$ cat src/rtl/fc2_lii_packer.sv
// fc2_lii_packer: buffers the activation, weight and bias byte streams in
// separate lane FIFOs and joins one byte from each into a single PW-bit LII
// beat for the fc2 stage's p0 input channel.

// Single-lane circular FIFO, DEPTH x 8 bits, with an explicit occupancy count.
module fc2_lii_lane_fifo #(
  parameter int DEPTH = 4
) (
  input  logic       aclk,
  input  logic       arstn,
  input  logic [7:0] push_data,
  input  logic       push_valid,
  output logic       push_ready,
  input  logic       pop,
  output logic [7:0] pop_data,
  output logic       not_empty
);

  localparam int AW = $clog2(DEPTH);
  localparam int CW = AW + 1;

  logic [7:0]    mem [DEPTH];
  logic [AW-1:0] wr_ptr;
  logic [AW-1:0] rd_ptr;
  logic [CW-1:0] count;
  logic          push;

  // Ready comes only from the registered count, so a full lane stays
  // not-ready even in a cycle where the join pops it.
  assign push_ready = (count != CW'(DEPTH));
  assign push       = push_valid & push_ready;
  assign pop_data   = mem[rd_ptr];
  assign not_empty  = (count != '0);

  // Storage write; the pointers and count fully define what is valid.
  // NOTE: the data array is deliberately left out of reset -- stale contents
  // are never observable because reads are gated by the occupancy count.
  always_ff @(posedge aclk) begin
    if (push) begin
      mem[wr_ptr] <= push_data;
    end
  end

  // Pointer and occupancy update; pointers wrap naturally since DEPTH is 2^AW.
  // NOTE: sequential state uses non-blocking assignments so every register
  // samples pre-edge values regardless of statement order.
  always_ff @(posedge aclk or negedge arstn) begin
    if (!arstn) begin
      wr_ptr <= '0;
      rd_ptr <= '0;
      count  <= '0;
    end else begin
      if (push) wr_ptr <= wr_ptr + 1'b1;
      if (pop)  rd_ptr <= rd_ptr + 1'b1;
      case ({push, pop})
        2'b10:   count <= count + 1'b1;
        2'b01:   count <= count - 1'b1;
        default: count <= count;
      endcase
    end
  end

endmodule

// Top level: three lane FIFOs feeding a single registered output beat.
module fc2_lii_packer #(
  parameter int       PW     = 64,
  parameter int       DEPTH  = 4,
  parameter bit [7:0] SRC_ID = 8'h00,
  parameter bit [7:0] DST_ID = 8'h00
) (
  input  logic          aclk,
  input  logic          arstn,
  input  logic [7:0]    in_s_tdata,
  input  logic          in_s_tvalid,
  output logic          in_s_tready,
  input  logic [7:0]    weight_s_tdata,
  input  logic          weight_s_tvalid,
  output logic          weight_s_tready,
  input  logic [7:0]    bias_s_tdata,
  input  logic          bias_s_tvalid,
  output logic          bias_s_tready,
  output logic [PW-1:0] lii_out_p0_tdata,
  output logic          lii_out_p0_tvalid,
  input  logic          lii_out_p0_tready,
  output logic [7:0]    lii_out_p0_src,
  output logic [7:0]    lii_out_p0_dst,
  output logic [31:0]   beat_count
);

  logic [7:0] in_byte;
  logic [7:0] weight_byte;
  logic [7:0] bias_byte;
  logic       in_avail;
  logic       weight_avail;
  logic       bias_avail;
  logic       out_free;
  logic       join_fire;
  logic       beat_taken;

  assign lii_out_p0_src = SRC_ID;
  assign lii_out_p0_dst = DST_ID;

  // The output slot is free when empty or being drained this cycle; a join
  // needs a byte on every lane plus a free slot, and pops all three lanes.
  assign out_free   = !lii_out_p0_tvalid | lii_out_p0_tready;
  assign join_fire  = in_avail & weight_avail & bias_avail & out_free;
  assign beat_taken = lii_out_p0_tvalid & lii_out_p0_tready;

  fc2_lii_lane_fifo #(.DEPTH(DEPTH)) u_in_fifo (
    .aclk       (aclk),
    .arstn      (arstn),
    .push_data  (in_s_tdata),
    .push_valid (in_s_tvalid),
    .push_ready (in_s_tready),
    .pop        (join_fire),
    .pop_data   (in_byte),
    .not_empty  (in_avail)
  );

  fc2_lii_lane_fifo #(.DEPTH(DEPTH)) u_weight_fifo (
    .aclk       (aclk),
    .arstn      (arstn),
    .push_data  (weight_s_tdata),
    .push_valid (weight_s_tvalid),
    .push_ready (weight_s_tready),
    .pop        (join_fire),
    .pop_data   (weight_byte),
    .not_empty  (weight_avail)
  );

  fc2_lii_lane_fifo #(.DEPTH(DEPTH)) u_bias_fifo (
    .aclk       (aclk),
    .arstn      (arstn),
    .push_data  (bias_s_tdata),
    .push_valid (bias_s_tvalid),
    .push_ready (bias_s_tready),
    .pop        (join_fire),
    .pop_data   (bias_byte),
    .not_empty  (bias_avail)
  );

  // Output beat register: load on join, clear valid when drained with no
  // replacement, otherwise hold (covers the stalled tvalid & !tready case).
  always_ff @(posedge aclk or negedge arstn) begin
    if (!arstn) begin
      lii_out_p0_tdata  <= '0;
      lii_out_p0_tvalid <= 1'b0;
    end else if (join_fire) begin
      lii_out_p0_tdata  <= {{(PW-24){1'b0}}, bias_byte, weight_byte, in_byte};
      lii_out_p0_tvalid <= 1'b1;
    end else if (lii_out_p0_tready) begin
      lii_out_p0_tvalid <= 1'b0;
    end
  end

  // Count every beat accepted downstream; wraps at 2^32.
  always_ff @(posedge aclk or negedge arstn) begin
    if (!arstn) begin
      beat_count <= '0;
    end else if (beat_taken) begin
      beat_count <= beat_count + 32'd1;
    end
  end

endmodule

$ cat config.mk
export PLATFORM = ihp-sg13g2
export DESIGN_NAME = fc2_lii_packer
export DESIGN_NICKNAME = d
export VERILOG_FILES = /design/src/rtl/fc2_lii_packer.sv
export SDC_FILE = /design/constraint.sdc
export NUM_CORES = 1
export LEC_CHECK = 0
export ABC_AREA = 1
export BUFFER_PORTS_ARGS = -buffer_cell sg13g2_buf_4
export CORE_MARGIN = 20
export CORE_UTILIZATION = 60
export DETAILED_ROUTE_END_ITERATION = 10
export PLACE_DENSITY = 0.87
export SETUP_SLACK_MARGIN = 0.1
export SYNTH_ARGS = -nofsm -noshare
export SYNTH_HDL_FRONTEND = slang
export SYNTH_SLANG_ARGS = --single-unit
$ cat constraint.sdc
create_clock -name aclk -period 4.7 [get_ports aclk]
set_input_delay 0.705 -clock aclk [delete_from_list [all_inputs] [get_ports aclk]]
set_output_delay 0.705 -clock aclk [all_outputs]
set_load 0.01 [all_outputs]
$ cat ihp-sg13g2_excerpts/config.mk
# From ihp-sg13g2/config.mk (excerpt)
# A value set with ?= is a default, which the design's own settings replace.
export DONT_USE_CELLS += \
sg13g2_lgcp_1 \
sg13g2_sighold \
sg13g2_slgcp_1 \
sg13g2_dfrbp_2
export IO_PLACER_V ?= Metal2
export IO_PLACER_H ?= Metal3
export CORE_MARGIN ?= 17.5
export PLACE_DENSITY ?= 0.65
export MIN_ROUTING_LAYER    ?= Metal2
export MAX_ROUTING_LAYER    ?= Metal5
$ cat ihp-sg13g2_excerpts/tech.lef
# From ihp-sg13g2/lef/sg13g2_tech.lef (excerpt)
LAYER Metal1
  TYPE ROUTING ;
  DIRECTION HORIZONTAL ;
  PITCH 0.42 ;
  WIDTH 0.16 ;
END Metal1
LAYER Metal2
  TYPE ROUTING ;
  DIRECTION VERTICAL ;
  PITCH 0.48 ;
  WIDTH 0.20 ;
END Metal2
LAYER Metal3
  TYPE ROUTING ;
  DIRECTION HORIZONTAL ;
  PITCH 0.42 ;
  WIDTH 0.20 ;
END Metal3
LAYER Metal4
  TYPE ROUTING ;
  DIRECTION VERTICAL ;
  PITCH 0.48 ;
  WIDTH 0.20 ;
END Metal4
LAYER Metal5
  TYPE ROUTING ;
  DIRECTION HORIZONTAL ;
  PITCH 0.42 ;
  WIDTH 0.20 ;
END Metal5
# From ihp-sg13g2/lef/sg13g2_stdcell.lef (excerpt)
SITE CoreSite
  CLASS CORE ;
  SIZE 0.48 BY 3.78 ;
END CoreSite
$ cat ihp-sg13g2_excerpts/setRC.tcl
# From ihp-sg13g2/setRC.tcl (excerpt)
# kohm/um and pF/um, for estimates until the routed wires are extracted.
set_layer_rc -layer Metal2 -resistance 2.53519E-03 -capacitance 1.69121E-04
set_layer_rc -layer Metal3 -resistance 1.54329E-03 -capacitance 1.82832E-04
set_layer_rc -layer Metal4 -resistance 6.31424E-04 -capacitance 1.66454E-04
set_layer_rc -layer Metal5 -resistance 6.84051E-04 -capacitance 8.57431E-05
set_wire_rc -signal -resistance 2.07259E-03 -capacitance 1.73072E-04
set_wire_rc -clock -resistance 2.48603E-03 -capacitance 1.44812E-04
$ cat ihp-sg13g2_excerpts/cells.lib
/* An excerpt, not the whole library; the values are those that the flow read. It holds, for a
   selection of cell families, the type with the most instances after synthesis of the first run.
   Some cells of the worst setup path after synthesis of the first run are included. Delay tables
   are given for some arcs of that path. Further tables are examples, with their first few index
   points only. Everything else is left out. */
/* ihp-sg13g2/lib/sg13g2_stdcell_typ_1p20V_25C.lib */
library (sg13g2_stdcell_typ_1p20V_25C) {
  delay_model : table_lookup;
  capacitive_load_unit (1,pf);
  leakage_power_unit : "1pW";
  time_unit : "1ns";
  voltage_unit : "1V";
  input_threshold_pct_fall : 50;
  input_threshold_pct_rise : 50;
  nom_temperature : 25;
  nom_voltage : 1.2;
  output_threshold_pct_fall : 50;
  output_threshold_pct_rise : 50;
  slew_lower_threshold_pct_fall : 20;
  slew_lower_threshold_pct_rise : 20;
  slew_upper_threshold_pct_fall : 80;
  slew_upper_threshold_pct_rise : 80;
  operating_conditions (sg13g2_stdcell_typ_1p20V_25C) {
    process : 1;
    temperature : 25;
    voltage : 1.2;
  }
  power_lut_template (POWER_7x7ds1) {
    variable_1 : input_transition_time;
    variable_2 : total_output_net_capacitance;
  }
  lu_table_template (TIMING_DELAY_7x7ds1) {
    variable_1 : input_net_transition;
    variable_2 : total_output_net_capacitance;
  }
  power_lut_template (passive_POWER_7x1ds1) {
    variable_1 : input_transition_time;
  }
  cell (sg13g2_dfrbpq_1) {
    area : 48.9888;
    cell_leakage_power : 510.516;
    pin (Q) {
      direction : "output";
      function : "IQ";
    }
    pin (CLK) {
      direction : "input";
      capacitance : 0.00276968;
      rise_capacitance : 0.00296935;
      fall_capacitance : 0.00253673;
      internal_power () {
        rise_power (passive_POWER_7x1ds1) {
          index_1 ("0.0186, 0.0966, 0.174");
          values ( \
            "0.0110468, 0.0106605, 0.0106869" \
          );
        }
      }
    }
    pin (D) {
      direction : "input";
      capacitance : 0.00141962;
      rise_capacitance : 0.00140953;
      fall_capacitance : 0.00142972;
    }
    pin (RESET_B) {
      direction : "input";
      capacitance : 0.00508666;
      rise_capacitance : 0.00509659;
      fall_capacitance : 0.00507838;
    }
    ff (IQ,IQN) {
      clear : "RESET_B'";
      clocked_on : "CLK";
      next_state : "D";
    }
  }
  cell (sg13g2_inv_2) {
    area : 7.2576;
    pin (Y) {
      direction : "output";
      function : "!(A)";
      timing () {
        related_pin : "A";
        timing_sense : negative_unate;
        timing_type : combinational;
        cell_fall (TIMING_DELAY_7x7ds1) {
          index_1 ("0.0186, 0.0966, 0.174, 0.3294, 0.6408, 1.263, 2.5074");
          index_2 ("0.001, 0.0468, 0.078, 0.1296, 0.216, 0.36, 0.6");
          values ( \
            "0.0173028, 0.0716669, 0.106156, 0.163123, 0.258475, 0.417396, 0.68226", \
            "0.0342181, 0.117249, 0.15504, 0.213225, 0.308645, 0.46743, 0.732307", \
            "0.0429622, 0.15119, 0.195612, 0.259395, 0.357625, 0.516723, 0.781222", \
            "0.0539328, 0.201876, 0.259013, 0.336465, 0.4471, 0.613105, 0.878538", \
            "0.0687964, 0.27678, 0.354385, 0.456963, 0.594909, 0.787725, 1.07158", \
            "0.0883517, 0.380479, 0.491683, 0.632519, 0.819937, 1.06572, 1.40555", \
            "0.113438, 0.515765, 0.676644, 0.88139, 1.14059, 1.48104, 1.92428" \
          );
        }
      }
    }
    pin (A) {
      direction : "input";
      capacitance : 0.00567488;
      rise_capacitance : 0.0057764;
      fall_capacitance : 0.00557335;
    }
  }
  cell (sg13g2_nand2_1) {
    area : 7.2576;
    cell_leakage_power : 81.2456;
    pin (Y) {
      direction : "output";
      function : "!(A*B)";
    }
    pin (A) {
      direction : "input";
      capacitance : 0.00288593;
      rise_capacitance : 0.00292764;
      fall_capacitance : 0.00284422;
    }
    pin (B) {
      direction : "input";
      capacitance : 0.00297812;
      rise_capacitance : 0.00309603;
      fall_capacitance : 0.0028602;
    }
  }
  cell (sg13g2_nand2_2) {
    area : 10.8864;
    pin (Y) {
      direction : "output";
      function : "!(A*B)";
      timing () {
        related_pin : "A";
        timing_sense : negative_unate;
        timing_type : combinational;
        cell_fall (TIMING_DELAY_7x7ds1) {
          index_1 ("0.0186, 0.0966, 0.174, 0.3294, 0.6408, 1.263, 2.5074");
          index_2 ("0.001, 0.0468, 0.078, 0.1296, 0.216, 0.36, 0.6");
          values ( \
            "0.027759, 0.128487, 0.194985, 0.3049, 0.488909, 0.795165, 1.30555", \
            "0.0486642, 0.169885, 0.237191, 0.347275, 0.531201, 0.837848, 1.34838", \
            "0.0604594, 0.205843, 0.277278, 0.388975, 0.572965, 0.879277, 1.39052", \
            "0.0763355, 0.262417, 0.345925, 0.467489, 0.655471, 0.962134, 1.4726", \
            "0.099341, 0.346731, 0.452737, 0.598365, 0.809961, 1.12933, 1.64114", \
            "0.131764, 0.467953, 0.607116, 0.796369, 1.05556, 1.42464, 1.97195", \
            "0.178595, 0.631576, 0.82412, 1.07624, 1.41814, 1.88283, 2.53313" \
          );
        }
      }
    }
    pin (A) {
      direction : "input";
      capacitance : 0.00559162;
      rise_capacitance : 0.00568422;
      fall_capacitance : 0.00549903;
    }
    pin (B) {
      direction : "input";
      capacitance : 0.00571313;
      rise_capacitance : 0.00595231;
      fall_capacitance : 0.00547395;
    }
  }
  cell (sg13g2_nor3_2) {
    area : 16.3296;
    pin (Y) {
      direction : "output";
      function : "!(A+B+C)";
      timing () {
        related_pin : "C";
        timing_sense : negative_unate;
        timing_type : combinational;
        cell_rise (TIMING_DELAY_7x7ds1) {
          index_1 ("0.0186, 0.0966, 0.174, 0.3294, 0.6408, 1.263, 2.5074");
          index_2 ("0.001, 0.0468, 0.078, 0.1296, 0.216, 0.36, 0.6");
          values ( \
            "0.0462979, 0.253526, 0.390759, 0.617562, 0.997037, 1.62928, 2.68308", \
            "0.0695274, 0.282839, 0.420789, 0.648393, 1.02916, 1.66096, 2.71514", \
            "0.0837911, 0.313448, 0.451341, 0.678827, 1.05892, 1.69223, 2.74592", \
            "0.103388, 0.372808, 0.514885, 0.74282, 1.1224, 1.75539, 2.80949", \
            "0.131708, 0.469908, 0.631673, 0.872589, 1.25616, 1.88833, 2.94145", \
            "0.171893, 0.606864, 0.806901, 1.08925, 1.50625, 2.1514, 3.20189", \
            "0.229713, 0.794729, 1.05377, 1.40776, 1.91268, 2.63493, 3.73142" \
          );
        }
      }
    }
    pin (A) {
      direction : "input";
      capacitance : 0.00575969;
      rise_capacitance : 0.00569391;
      fall_capacitance : 0.00582547;
    }
    pin (B) {
      direction : "input";
      capacitance : 0.0057518;
      rise_capacitance : 0.00575015;
      fall_capacitance : 0.00575344;
    }
    pin (C) {
      direction : "input";
      capacitance : 0.00557185;
      rise_capacitance : 0.00574315;
      fall_capacitance : 0.00540054;
    }
  }
  cell (sg13g2_o21ai_1) {
    area : 9.072;
    cell_leakage_power : 126.64;
    pin (Y) {
      direction : "output";
      function : "!((A1+A2)*B1)";
      internal_power () {
        related_pin : "B1";
        rise_power (POWER_7x7ds1) {
          index_1 ("0.0186, 0.0966");
          index_2 ("0.001, 0.0234, 0.039");
          values ( \
            "0.00172614, 0.00224959, 0.00224182", \
            "0.00156982, 0.00200902, 0.00204874" \
          );
        }
      }
    }
    pin (A1) {
      direction : "input";
      capacitance : 0.00337155;
      rise_capacitance : 0.00346418;
      fall_capacitance : 0.00327892;
    }
    pin (A2) {
      direction : "input";
      capacitance : 0.0033406;
      rise_capacitance : 0.00352754;
      fall_capacitance : 0.00315366;
    }
    pin (B1) {
      direction : "input";
      capacitance : 0.00320963;
      rise_capacitance : 0.00329962;
      fall_capacitance : 0.00311964;
    }
  }
}
; ---- Cells and area after synthesis of the first run, for the excerpt's cell types
[synth_cell_usage]
columns = cell, count, area_um2
row1 = o21ai_1, 177, 1605.7
row2 = dfrbpq_1, 174, 8524.1
row3 = nand2_1, 123, 892.7
row4 = nor3_2, 4, 65.3
row5 = nand2_2, 3, 32.7
row6 = inv_2, 1, 7.3
row7 = types not in the excerpt (20), 379, 3309.3
row8 = total, 861, 14437.0

; ---- Cell delays on the worst setup path before layout of the first run
; Ideal clock, no wire load.
[synth_launch]
path_type = in2reg
port_arrival_ns = 0.7050
[synth_path_arcs]
columns = cell, arc, edge_in_out, in_slew_ns, load_cap_pF, arc_delay_ns, t_out_ns
row1 = nand2_2, A -> Y, rise -> fall, 0.0000, 0.0162, 0.0545, 0.7595
row2 = nor2_2, B -> Y, fall -> rise, 0.0662, 0.0110, 0.0778, 0.8373
row3 = nand4_1, A -> Y, rise -> fall, 0.0703, 0.0156, 0.1939, 1.0312
row4 = nor3_2, C -> Y, fall -> rise, 0.2054, 0.0140, 0.1550, 1.1862
row5 = nand3_1, A -> Y, rise -> fall, 0.1464, 0.0136, 0.1700, 1.3561
row6 = nor3_2, C -> Y, fall -> rise, 0.1495, 0.0110, 0.1284, 1.4845
row7 = nand3_1, A -> Y, rise -> fall, 0.1220, 0.0105, 0.1398, 1.6243
row8 = nor3_2, C -> Y, fall -> rise, 0.1224, 0.0169, 0.1501, 1.7745
row9 = inv_2, A -> Y, rise -> fall, 0.1519, 0.0109, 0.0623, 1.8368
row10 = nor2_2, B -> Y, fall -> rise, 0.0445, 0.0086, 0.0627, 1.8994
row11 = nand2_2, A -> Y, rise -> fall, 0.0576, 0.0051, 0.0481, 1.9475
row12 = xnor2_1, B -> Y, fall -> fall, 0.0389, 0.0014, 0.0820, 2.0295
[synth_capture]
arrival_ns = 2.0295
required_ns = 4.5763
slack_ns = 2.5467

==> impl_metrics.tcl, run 1 <==
set metrics [dict create \
    grt_overflow 0 \
    r2r_end "beat_count[25]" \
    synth.most_common_cell "o21ai_1" \
    yosysTopAreaCell "dfrbpq_1" \
    fmax_mhz 445 \
    synth_area_sq_um 14400 \
    antennaDiodeCount 0 \
    outcome "complete, but fails checks" \
    min_to "beat_count[31]" \
    synth.top_cell.area_share_pct 59.0 \
    synth_seq_area_share_pct 59.0 \
    power_density_nw_per_um2 330 \
    antenna_found_initial 0 \
    synth-xor-area-share_pct 4.02 \
    grt_first_pass_wirelength_microns 41000 \
    insertion_delay_ps 370 \
    cts.htree.levels 5 \
    syn_avg_cell_area_sq_um 16.8 \
    crit_type "in -> reg" \
    synth_comb_area_leader "compound AO/OA/AOI/OAI gates" \
    num_io_pins 146 \
    cts_made_buffers 49 \
    period_needed_ps 2250 \
    critPathRequiredTime_ps 4950 \
    post_drt_wl_per_cell_microns 23.1 \
    nNetsFinal 1144 \
    relSlewSlack_pct 88.6 \
    drc 0 \
    drt_iter0_drc 351 \
    end_kind "flop" \
    r2r_cells 12 \
    violations "fanout limit" \
    fin_area_sq_um 18100 \
    io_buffer_count 89 \
    grt.total_usage_pct 9.12 \
    fp-row-count 40 \
    placed_area_sq_um 16500 \
    post-cts-setup-buffers 0 \
    synth_ff_type "dfrbpq_1" \
    ctsResizeCount 0 \
    die_area_sq_um 38100 \
    die_w_microns 195 \
    worstHoldPathType "reg -> reg" \
    synthSimpleGateAreaFrac_pct 11.9 \
    synth-seq-cells 174 \
    peakVddDrop_uv 3980 \
    drive_gt1_share_pct 13.2 \
    ys_types 26 \
    fanout_violations 1 \
    skew_ps 8.88 \
    hold_violations 0 \
    rrSetupSlack_ps 2620 \
    taps 0 \
    worstMarginPinSlew_ps 285 \
    die_y_microns 195 \
    setup_tns_ps 0 \
    clockBufferDepth 3 \
    whs_path_depth 1 \
    area_delta_synth_final_pct 25.6 \
    critPathArrivalTime_ps 2500 \
    fp.coreArea_sq_um 23400 \
    cp_max_fo 4 \
    grt_pass1_vias 6273 \
    grt_max_degree 17 \
    synth_mux_area_share_pct 3.02 \
    synth_compound_area_share_pct 13.5 \
    p_leak_nw 471 \
    wirelength_microns 26000 \
    ys_warn_count 1 \
    timing.max_cap.violations 0 \
    rsz0062_at_grt "no" \
    setup_ws_ps 2450 \
    dp_slack_ps 2250 \
    clkSinkCount 174 \
    r2r-start "lii_out_p0_tvalid" \
    cts_tree "built" \
    first_pass_iters 5 \
    synth_area_leaders "dfrbpq_1 (59%), o21ai_1 (11%), nand2_1 (6.2%)" \
    start_util_pct 61.8 \
    crit_path_start_kind "input pin" \
    synth_common_cells "o21ai_1 (177), dfrbpq_1 (174), nand2_1 (123), buf_1 (96), inv_1 (94)" \
    hold_start "beat_count[31]" \
    setup_violations 0 \
    drv_slew 0 \
    nFillCells 924 \
    postRouteAntennaNets 0 \
    place_congestion 0.583 \
    cts-root-buf "buf_8" \
    dr_total_vias 6107 \
    syn_inst 861 \
    clk_pin_slew_worst_paths_ps 30 \
    vias_per_cell 5.42 \
    period_share_pct 47.8 \
    hold_buffers 0 \
    dp_hpwl_microns 19200 \
]
==> layer usage <==
metal	global-route usage, %	up-vias	wire (microns)
Metal4	0.0464	2	565
Metal3	13.8	118	10900
Metal2	23.8	2750	14500
Metal1	-	3237	-
Metal5	0	-	14
==> report_power, final <==
part           internal [mW]  switching [mW]
Combinational          0.625           0.774
Clock                   1.02           0.474
Sequential              2.86           0.242
==> through the flow <==
| stage | hold WS [ps] | util [%] | power, mW | std cells |
|---|---|---|---|---|
| 6_report | 283 | 77.6 | 5.99 | 1126 |
| 5_1_grt | 302 | 77.6 | 6.29 | 1126 |
| 4_1_cts | 289 | 77.6 | 6.01 | 1126 |
| 3_5_place_dp | 279 | 70.8 | 4.48 | 1063 |
| 3_3_place_gp | 277 | 70.8 | 4.41 | 1063 |
| 2_1_floorplan | 267 | - | 3.99 | 1011 |
==> how the worst max path moves through the flow <==
stage | depth (start not counted) | end | slack [ps] | from
after floorplan | 12 | beat_count[25] | 2550 | lii_out_p0_tready
after global placement | 13 | beat_count[25] | 2330 | lii_out_p0_tready
after detailed placement | 11 | beat_count[27] | 2250 | lii_out_p0_tready
after CTS | 11 | beat_count[27] | 2540 | lii_out_p0_tready
after global routing | 13 | beat_count[25] | 2300 | lii_out_p0_tready
final | 13 | beat_count[25] | 2450 | lii_out_p0_tready
==> logic make-up (layout without fill, tap and decap cells) <==
| group | Yosys count | after routing |
|---|---|---|
| muxes | 24 | 24 |
| and+or+nand+nor | 216 | 216 |
| buffers and inverters | 191 | 306 |
| AOI/OAI and AO/OA | 214 | 214 |
| xor gates and xnor gates | 40 | 40 |
| other | 2 | 152 |
| DFF | 174 | 174 |
==> cells in the final DEF, fill, tap and decap left out, types with 30 or more instances in the layout <==
master      n
tiehi      96
inv_1     108
o21ai_1   177
xnor2_1    30
nand2_1   123
buf_8      33
tielo      56
dfrbpq_1  174
buf_4      89
buf_1      59
a21oi_1    31
nor2_1     45
==> sequential cells by signal (all words and copies together), names as in the netlist, 3 cells and up <==
signal	cells
u_weight_fifo.mem	32
u_weight_fifo.count	3
u_in_fifo.count	3
u_bias_fifo.count	3
lii_out_p0_tdata	24
beat_count	32
u_bias_fifo.mem	32
u_in_fifo.mem	32
==> critical path, stage by stage <==
cell and delay (ps):
buf_4 70, nand2_2 80, nor2_2 100, nand4_1 250
nor3_2 230, nand3_1 230, nor3_2 160, nand3_1 200
nor3_2 200, inv_2 70, nor2_2 70, nand2_2 50
xnor2_1 80
==> cell type report <==
class / instances / area [sq um] / share of cell area (%)
tie cells: 152 / 1100 / 6.08
clock inverters: 14 / 76.2 / 0.420
multi-input cells: 494 / 4680 / 25.8
clock buffers: 49 / 1500 / 8.30
flip-flops and latches: 174 / 8520 / 47.0
repair buffers: 148 / 1720 / 9.49
inverters: 95 / 519 / 2.86
Note: power is estimated with default switching activity, not from simulation.
==> run 2: changes to the inputs <==
--- a/config.mk
+++ b/config.mk
@@ -8,9 +8,9 @@
 export ABC_AREA = 1
 export BUFFER_PORTS_ARGS = -buffer_cell sg13g2_buf_4
 export CORE_MARGIN = 20
-export CORE_UTILIZATION = 60
+export CORE_UTILIZATION = 56
 export DETAILED_ROUTE_END_ITERATION = 10
-export PLACE_DENSITY = 0.87
+export PLACE_DENSITY = 0.82
 export SETUP_SLACK_MARGIN = 0.1
 export SYNTH_ARGS = -nofsm -noshare
 export SYNTH_HDL_FRONTEND = slang
==> constraint.sdc (replaced) <==
create_clock -name aclk -period 2.1 [get_ports aclk]
set_input_delay 0.315 -clock aclk [delete_from_list [all_inputs] [get_ports aclk]]
set_output_delay 0.315 -clock aclk [all_outputs]
set_load 0.01 [all_outputs]
==> impl_metrics.tcl, run 2 (synthesized netlist as in run 1, its figures left out) <==
set metrics [dict create \
    outcome "complete, but fails checks" \
    violations "fanout limit" \
    die_area_sq_um 40200 \
    vias_per_cell 5.35 \
    setup_violations 0 \
    grt.total_usage_pct 8.54 \
    wirelength_microns 25600 \
    first_pass_iters 7 \
    rsz0062_at_grt "no" \
    relSlewSlack_pct 88.4 \
    p_leak_nw 555 \
    cp_max_fo 4 \
    drt_iter0_drc 255 \
    die_w_microns 201 \
    cts.htree.levels 5 \
    nNetsFinal 1152 \
    hold_buffers 0 \
    clockBufferDepth 3 \
    area_delta_synth_final_pct 26.0 \
    layout_common_cells "o21ai_1 (177), dfrbpq_1 (174), nand2_1 (123)" \
    drv_slew 0 \
    dp_slack_ps 131 \
    drive_gt1_share_pct 13.3 \
    period_share_pct 89.1 \
    setup_tns_ps 0 \
    postRouteAntennaNets 0 \
    critPathRequiredTime_ps 2340 \
    power_density_nw_per_um2 734 \
    grt_overflow 0 \
    num_io_pins 146 \
    grt_first_pass_wirelength_microns 39800 \
    timing.max_cap.violations 0 \
    dp_hpwl_microns 19600 \
    final_common_cell "o21ai_1" \
    cts_made_buffers 49 \
    die_y_microns 201 \
    antenna_found_initial 0 \
    cts_tree "built" \
    r2r_cells 12 \
    crit_type "reg -> reg" \
    taps 0 \
    crit_path_start_kind "flop" \
    post_drt_wl_per_cell_microns 22.6 \
    power_mw 13.4 \
    drc 0 \
    worstMarginPinSlew_ps 290 \
    clkSinkCount 174 \
    cts-root-buf "buf_8" \
    place_inst 1068 \
    place_congestion 0.518 \
    worstHoldPathType "in -> async" \
    critPathArrivalTime_ps 2110 \
    setup_ws_ps 229 \
    antennaDiodeCount 0 \
    insertion_delay_ps 370 \
    period_needed_ps 1870 \
    fmax_mhz 535 \
    start_util_pct 58.1 \
    grt_pass1_vias 6202 \
    fanout_violations 1 \
    hold_violations 0 \
    fp.coreArea_sq_um 24800 \
    skew_ps 7.35 \
    nFillCells 1064 \
    clk_pin_slew_worst_paths_ps 30 \
    holdWs_ps 138 \
    io_buffer_count 89 \
    dr_total_vias 6070 \
    fin_cells 1134 \
    peakVddDrop_uv 23600 \
    fp-row-count 41 \
    grt_max_degree 17 \
    end_kind "flop" \
]
## run 2: changes by cell type in the layout (fill, tap and decap cells not counted), sizes merged
cell,previous run,this run
buf,197,205
## run 2: path summary, 6_finish.rpt
path                                   start  slack, ps                   end
min in group aclk          lii_out_p0_tready        170         beat_count[0]
setup reg to reg           lii_out_p0_tvalid        230        beat_count[20]
hold / removal                         arstn        140  lii_out_p0_tdata[16]
max in group asynchronous              arstn       1410  lii_out_p0_tdata[12]
hold reg to reg               beat_count[31]        280        beat_count[31]
setup / recovery           lii_out_p0_tvalid        230        beat_count[20]
## run 2: what timing repair did
| action | in CTS | in global routing |
|---|---|---|
| setup buffers | 0 | 3 |
| gates resized for setup | 0 | 0 |
| endpoints found under the setup margin | 0 | 3 |
## run 2: critical path: stages (launching register included)
cell and delay [ps]:
dfrbpq_1 220, nand2_2 110, nor2_2 100, nand4_1 160, nor3_2 180, nand2_1 130
nor2b_1 130, nand2_1 90, inv_1 60, nand3_1 160, nor3_2 180, nand3_1 120
xnor2_1 120
## run 2: through the flow
step / util, % / instance area, sq um
floorplan: - / 15500
global placement: 66.8 / 16600
finish: 73.2 / 18200
global route: 73.2 / 18200
detailed placement: 66.8 / 16600
CTS: 73.1 / 18200
## run 2: per-layer routing
layer,global-route usage [%],vias to the layer above,wire length [microns]
Metal1,-,3256,-
Metal4,0,2,520
Metal2,21.8,2704,14100
Metal5,0,-,38
Metal3,13.3,108,10900
## run 2: final cells by class
class / count / area (sq um) / area share (%)
sequential: 174 / 8520 / 46.8
multi-input combinational: 494 / 4680 / 25.7
timing repair buffer: 156 / 1790 / 9.82
clock buffer: 49 / 1500 / 8.27
tie: 152 / 1100 / 6.06
inverter: 95 / 519 / 2.85
clock inverter: 14 / 76.2 / 0.419
## run 2: where the power goes
| part | switching [mW] | total [mW] | internal (mW) |
|---|---|---|---|
| logic | 1.69 | 3.09 | 1.40 |
| registers | 0.528 | 6.92 | 6.40 |
| clock network | 1.07 | 3.35 | 2.28 |
| total | 3.29 | 13.4 | 10.1 |
==> run 3: changes to the inputs <==
--- a/config.mk
+++ b/config.mk
@@ -7,7 +7,6 @@
 export LEC_CHECK = 0
 export ABC_AREA = 1
 export BUFFER_PORTS_ARGS = -buffer_cell sg13g2_buf_4
-export CORE_MARGIN = 20
 export CORE_UTILIZATION = 56
 export DETAILED_ROUTE_END_ITERATION = 10
 export PLACE_DENSITY = 0.82
==> impl_metrics.tcl, run 3 (synthesized netlist as in run 1, its figures left out) <==
set metrics [dict create \
    fp.coreArea_sq_um 25400 \
    relSlewSlack_pct 86.3 \
    dp_slack_ps 139 \
    crit_path_frequent_cell "nor3_2" \
    dr_total_vias 6090 \
    crit_path_start_kind "flop" \
    clk_pin_slew_worst_paths_ps 30 \
    drt_iter0_drc 298 \
    period_needed_ps 1870 \
    cp.buffers_inverters 1 \
    p_leak_nw 581 \
    seq_power_share_pct 51.7 \
    power_mw 13.4 \
    worstHoldPathType "in -> async" \
    fp-row-count 42 \
    p_comb_share_pct 23.3 \
    skew_ps 9.06 \
    critPathRequiredTime_ps 2350 \
    worstMarginPinSlew_ps 343 \
    drive_gt1_share_pct 13.5 \
    grt_first_pass_wirelength_microns 40100 \
    violations "fanout limit" \
    setup_violations 0 \
    insertion_delay_ps 380 \
    start_util_pct 56.9 \
    setup_ws_ps 229 \
    drv_slew 0 \
    wirelength_microns 25200 \
    period_share_pct 89.1 \
    postRouteAntennaNets 0 \
    critPathArrivalTime_ps 2130 \
    hold_violations 0 \
    die_w_microns 196 \
    vias_per_cell 5.37 \
    end_kind "flop" \
    num_io_pins 146 \
    placed_area_sq_um 16600 \
    highest_layer "Metal5" \
    grt.total_usage_pct 8.82 \
    pwr-share-clk_pct 25.1 \
    wl_metal4_microns 352 \
    cts_tree "built" \
    setup_tns_ps 0 \
    cts.htree.levels 5 \
    final_util_pct 71.7 \
    fin_area_sq_um 18200 \
    timing.max_cap.violations 0 \
    nNetsFinal 1153 \
    worstPathCellList "nand2_2, nor2_2, nand4_1, nor3_2, nand3_1, nor3_2, nand3_1, nor3_2, inv_2, nor2_2, nand2_2, xnor2_1" \
    metal3_length_microns 10900 \
    place_inst 1065 \
    io_buffer_count 89 \
    die_y_microns 196 \
    cts-root-buf "buf_8" \
    netSwitchingPower_mw 3.31 \
    outcome "complete, but fails checks" \
    clockBufferDepth 3 \
    post_drt_wl_per_cell_microns 22.2 \
    rsz0062_at_grt "no" \
    grt_max_degree 17 \
    drc 0 \
    power_density_nw_per_um2 736 \
    cts_made_buffers 49 \
    antenna_found_initial 0 \
    antennaDiodeCount 0 \
    fin_cells 1135 \
    area_delta_synth_final_pct 26.1 \
    layout_common_cells "o21ai_1 (177), dfrbpq_1 (173), nand2_1 (123)" \
    die_area_sq_um 38200 \
    internal-power_mw 10.1 \
    p_sw_share_pct 24.7 \
    worst_path_dominant_cell_family "simple AND/OR/NAND/NOR gates" \
    place_congestion 0.581 \
    slowest_stage "nand3_1" \
    slowest_delay_ps 220 \
    clkSinkCount 174 \
    dp_hpwl_microns 18400 \
    peakVddDrop_uv 11200 \
    first_pass_iters 6 \
    final_common_cell "o21ai_1" \
    grt_overflow 0 \
    holdWs_ps 153 \
    taps 0 \
    grt_pass1_vias 6259 \
    crit_type "reg -> reg" \
    fmax_mhz 534 \
    fanout_violations 1 \
    wl_metal2_microns 14000 \
    cp_max_fo 4 \
]
## run 3: worst paths after layout
path	start	end	slack, ps	depth (start not counted)
max in group asynchronous	arstn	beat_count[30]	1300	4
max reg2reg	lii_out_p0_tvalid	beat_count[25]	230	12
min reg2reg	beat_count[31]	beat_count[31]	280	1
max	lii_out_p0_tvalid	beat_count[25]	230	12
min in group aclk	bias_s_tdata[0]	u_bias_fifo.mem[1][0]	180	3
min	arstn	beat_count[5]	150	1
## run 3: routing by layer
| layer | vias to the layer above | global-route usage [%] |
|---|---|---|
| Metal1 | 3251 | - |
| Metal4 | 2 | 0 |
| Metal2 | 2755 | 22.8 |
| Metal3 | 82 | 13.5 |
| Metal5 | - | 0 |
## run 3: worst reg2reg max path, stage delays in order, from the launching register on
cell and delay (ps):
dfrbpq_1 210, nand2_2 80, nor2_2 90, nand4_1 150, nor3_2 180, nand3_1 220, nor3_2 180, nand3_1 160
nor3_2 190, inv_2 80, nor2_2 80, nand2_2 50, xnor2_1 80
## run 3: cell type report
type | count | area [sq um]
flip-flops and latches | 174 | 8530
fillers | 1120 | 7170
clock inverters | 14 | 76.2
inverters | 95 | 519
clock buffers | 49 | 1500
repair buffers | 157 | 1790
multi-input cells | 494 | 4680
tie cells | 152 | 1100
## run 3: power groups by stage
stage                     Sequential (mW)  Clock [mW]  Combinational (mW)
after global routing                 7.03        3.53                3.51
after floorplan                      6.84           0                2.10
after global placement               6.91           0                2.97
final                                6.92        3.36                3.12
after CTS                            6.92        3.39                3.12
after detailed placement             6.95           0                3.08
## run 3: repair_timing
item                                    CTS  global route
endpoints found under the setup margin    0             4
hold buffers                              0             0
hold endpoints to repair                  0             0
setup buffers                             0             7
resized for setup                         0             1
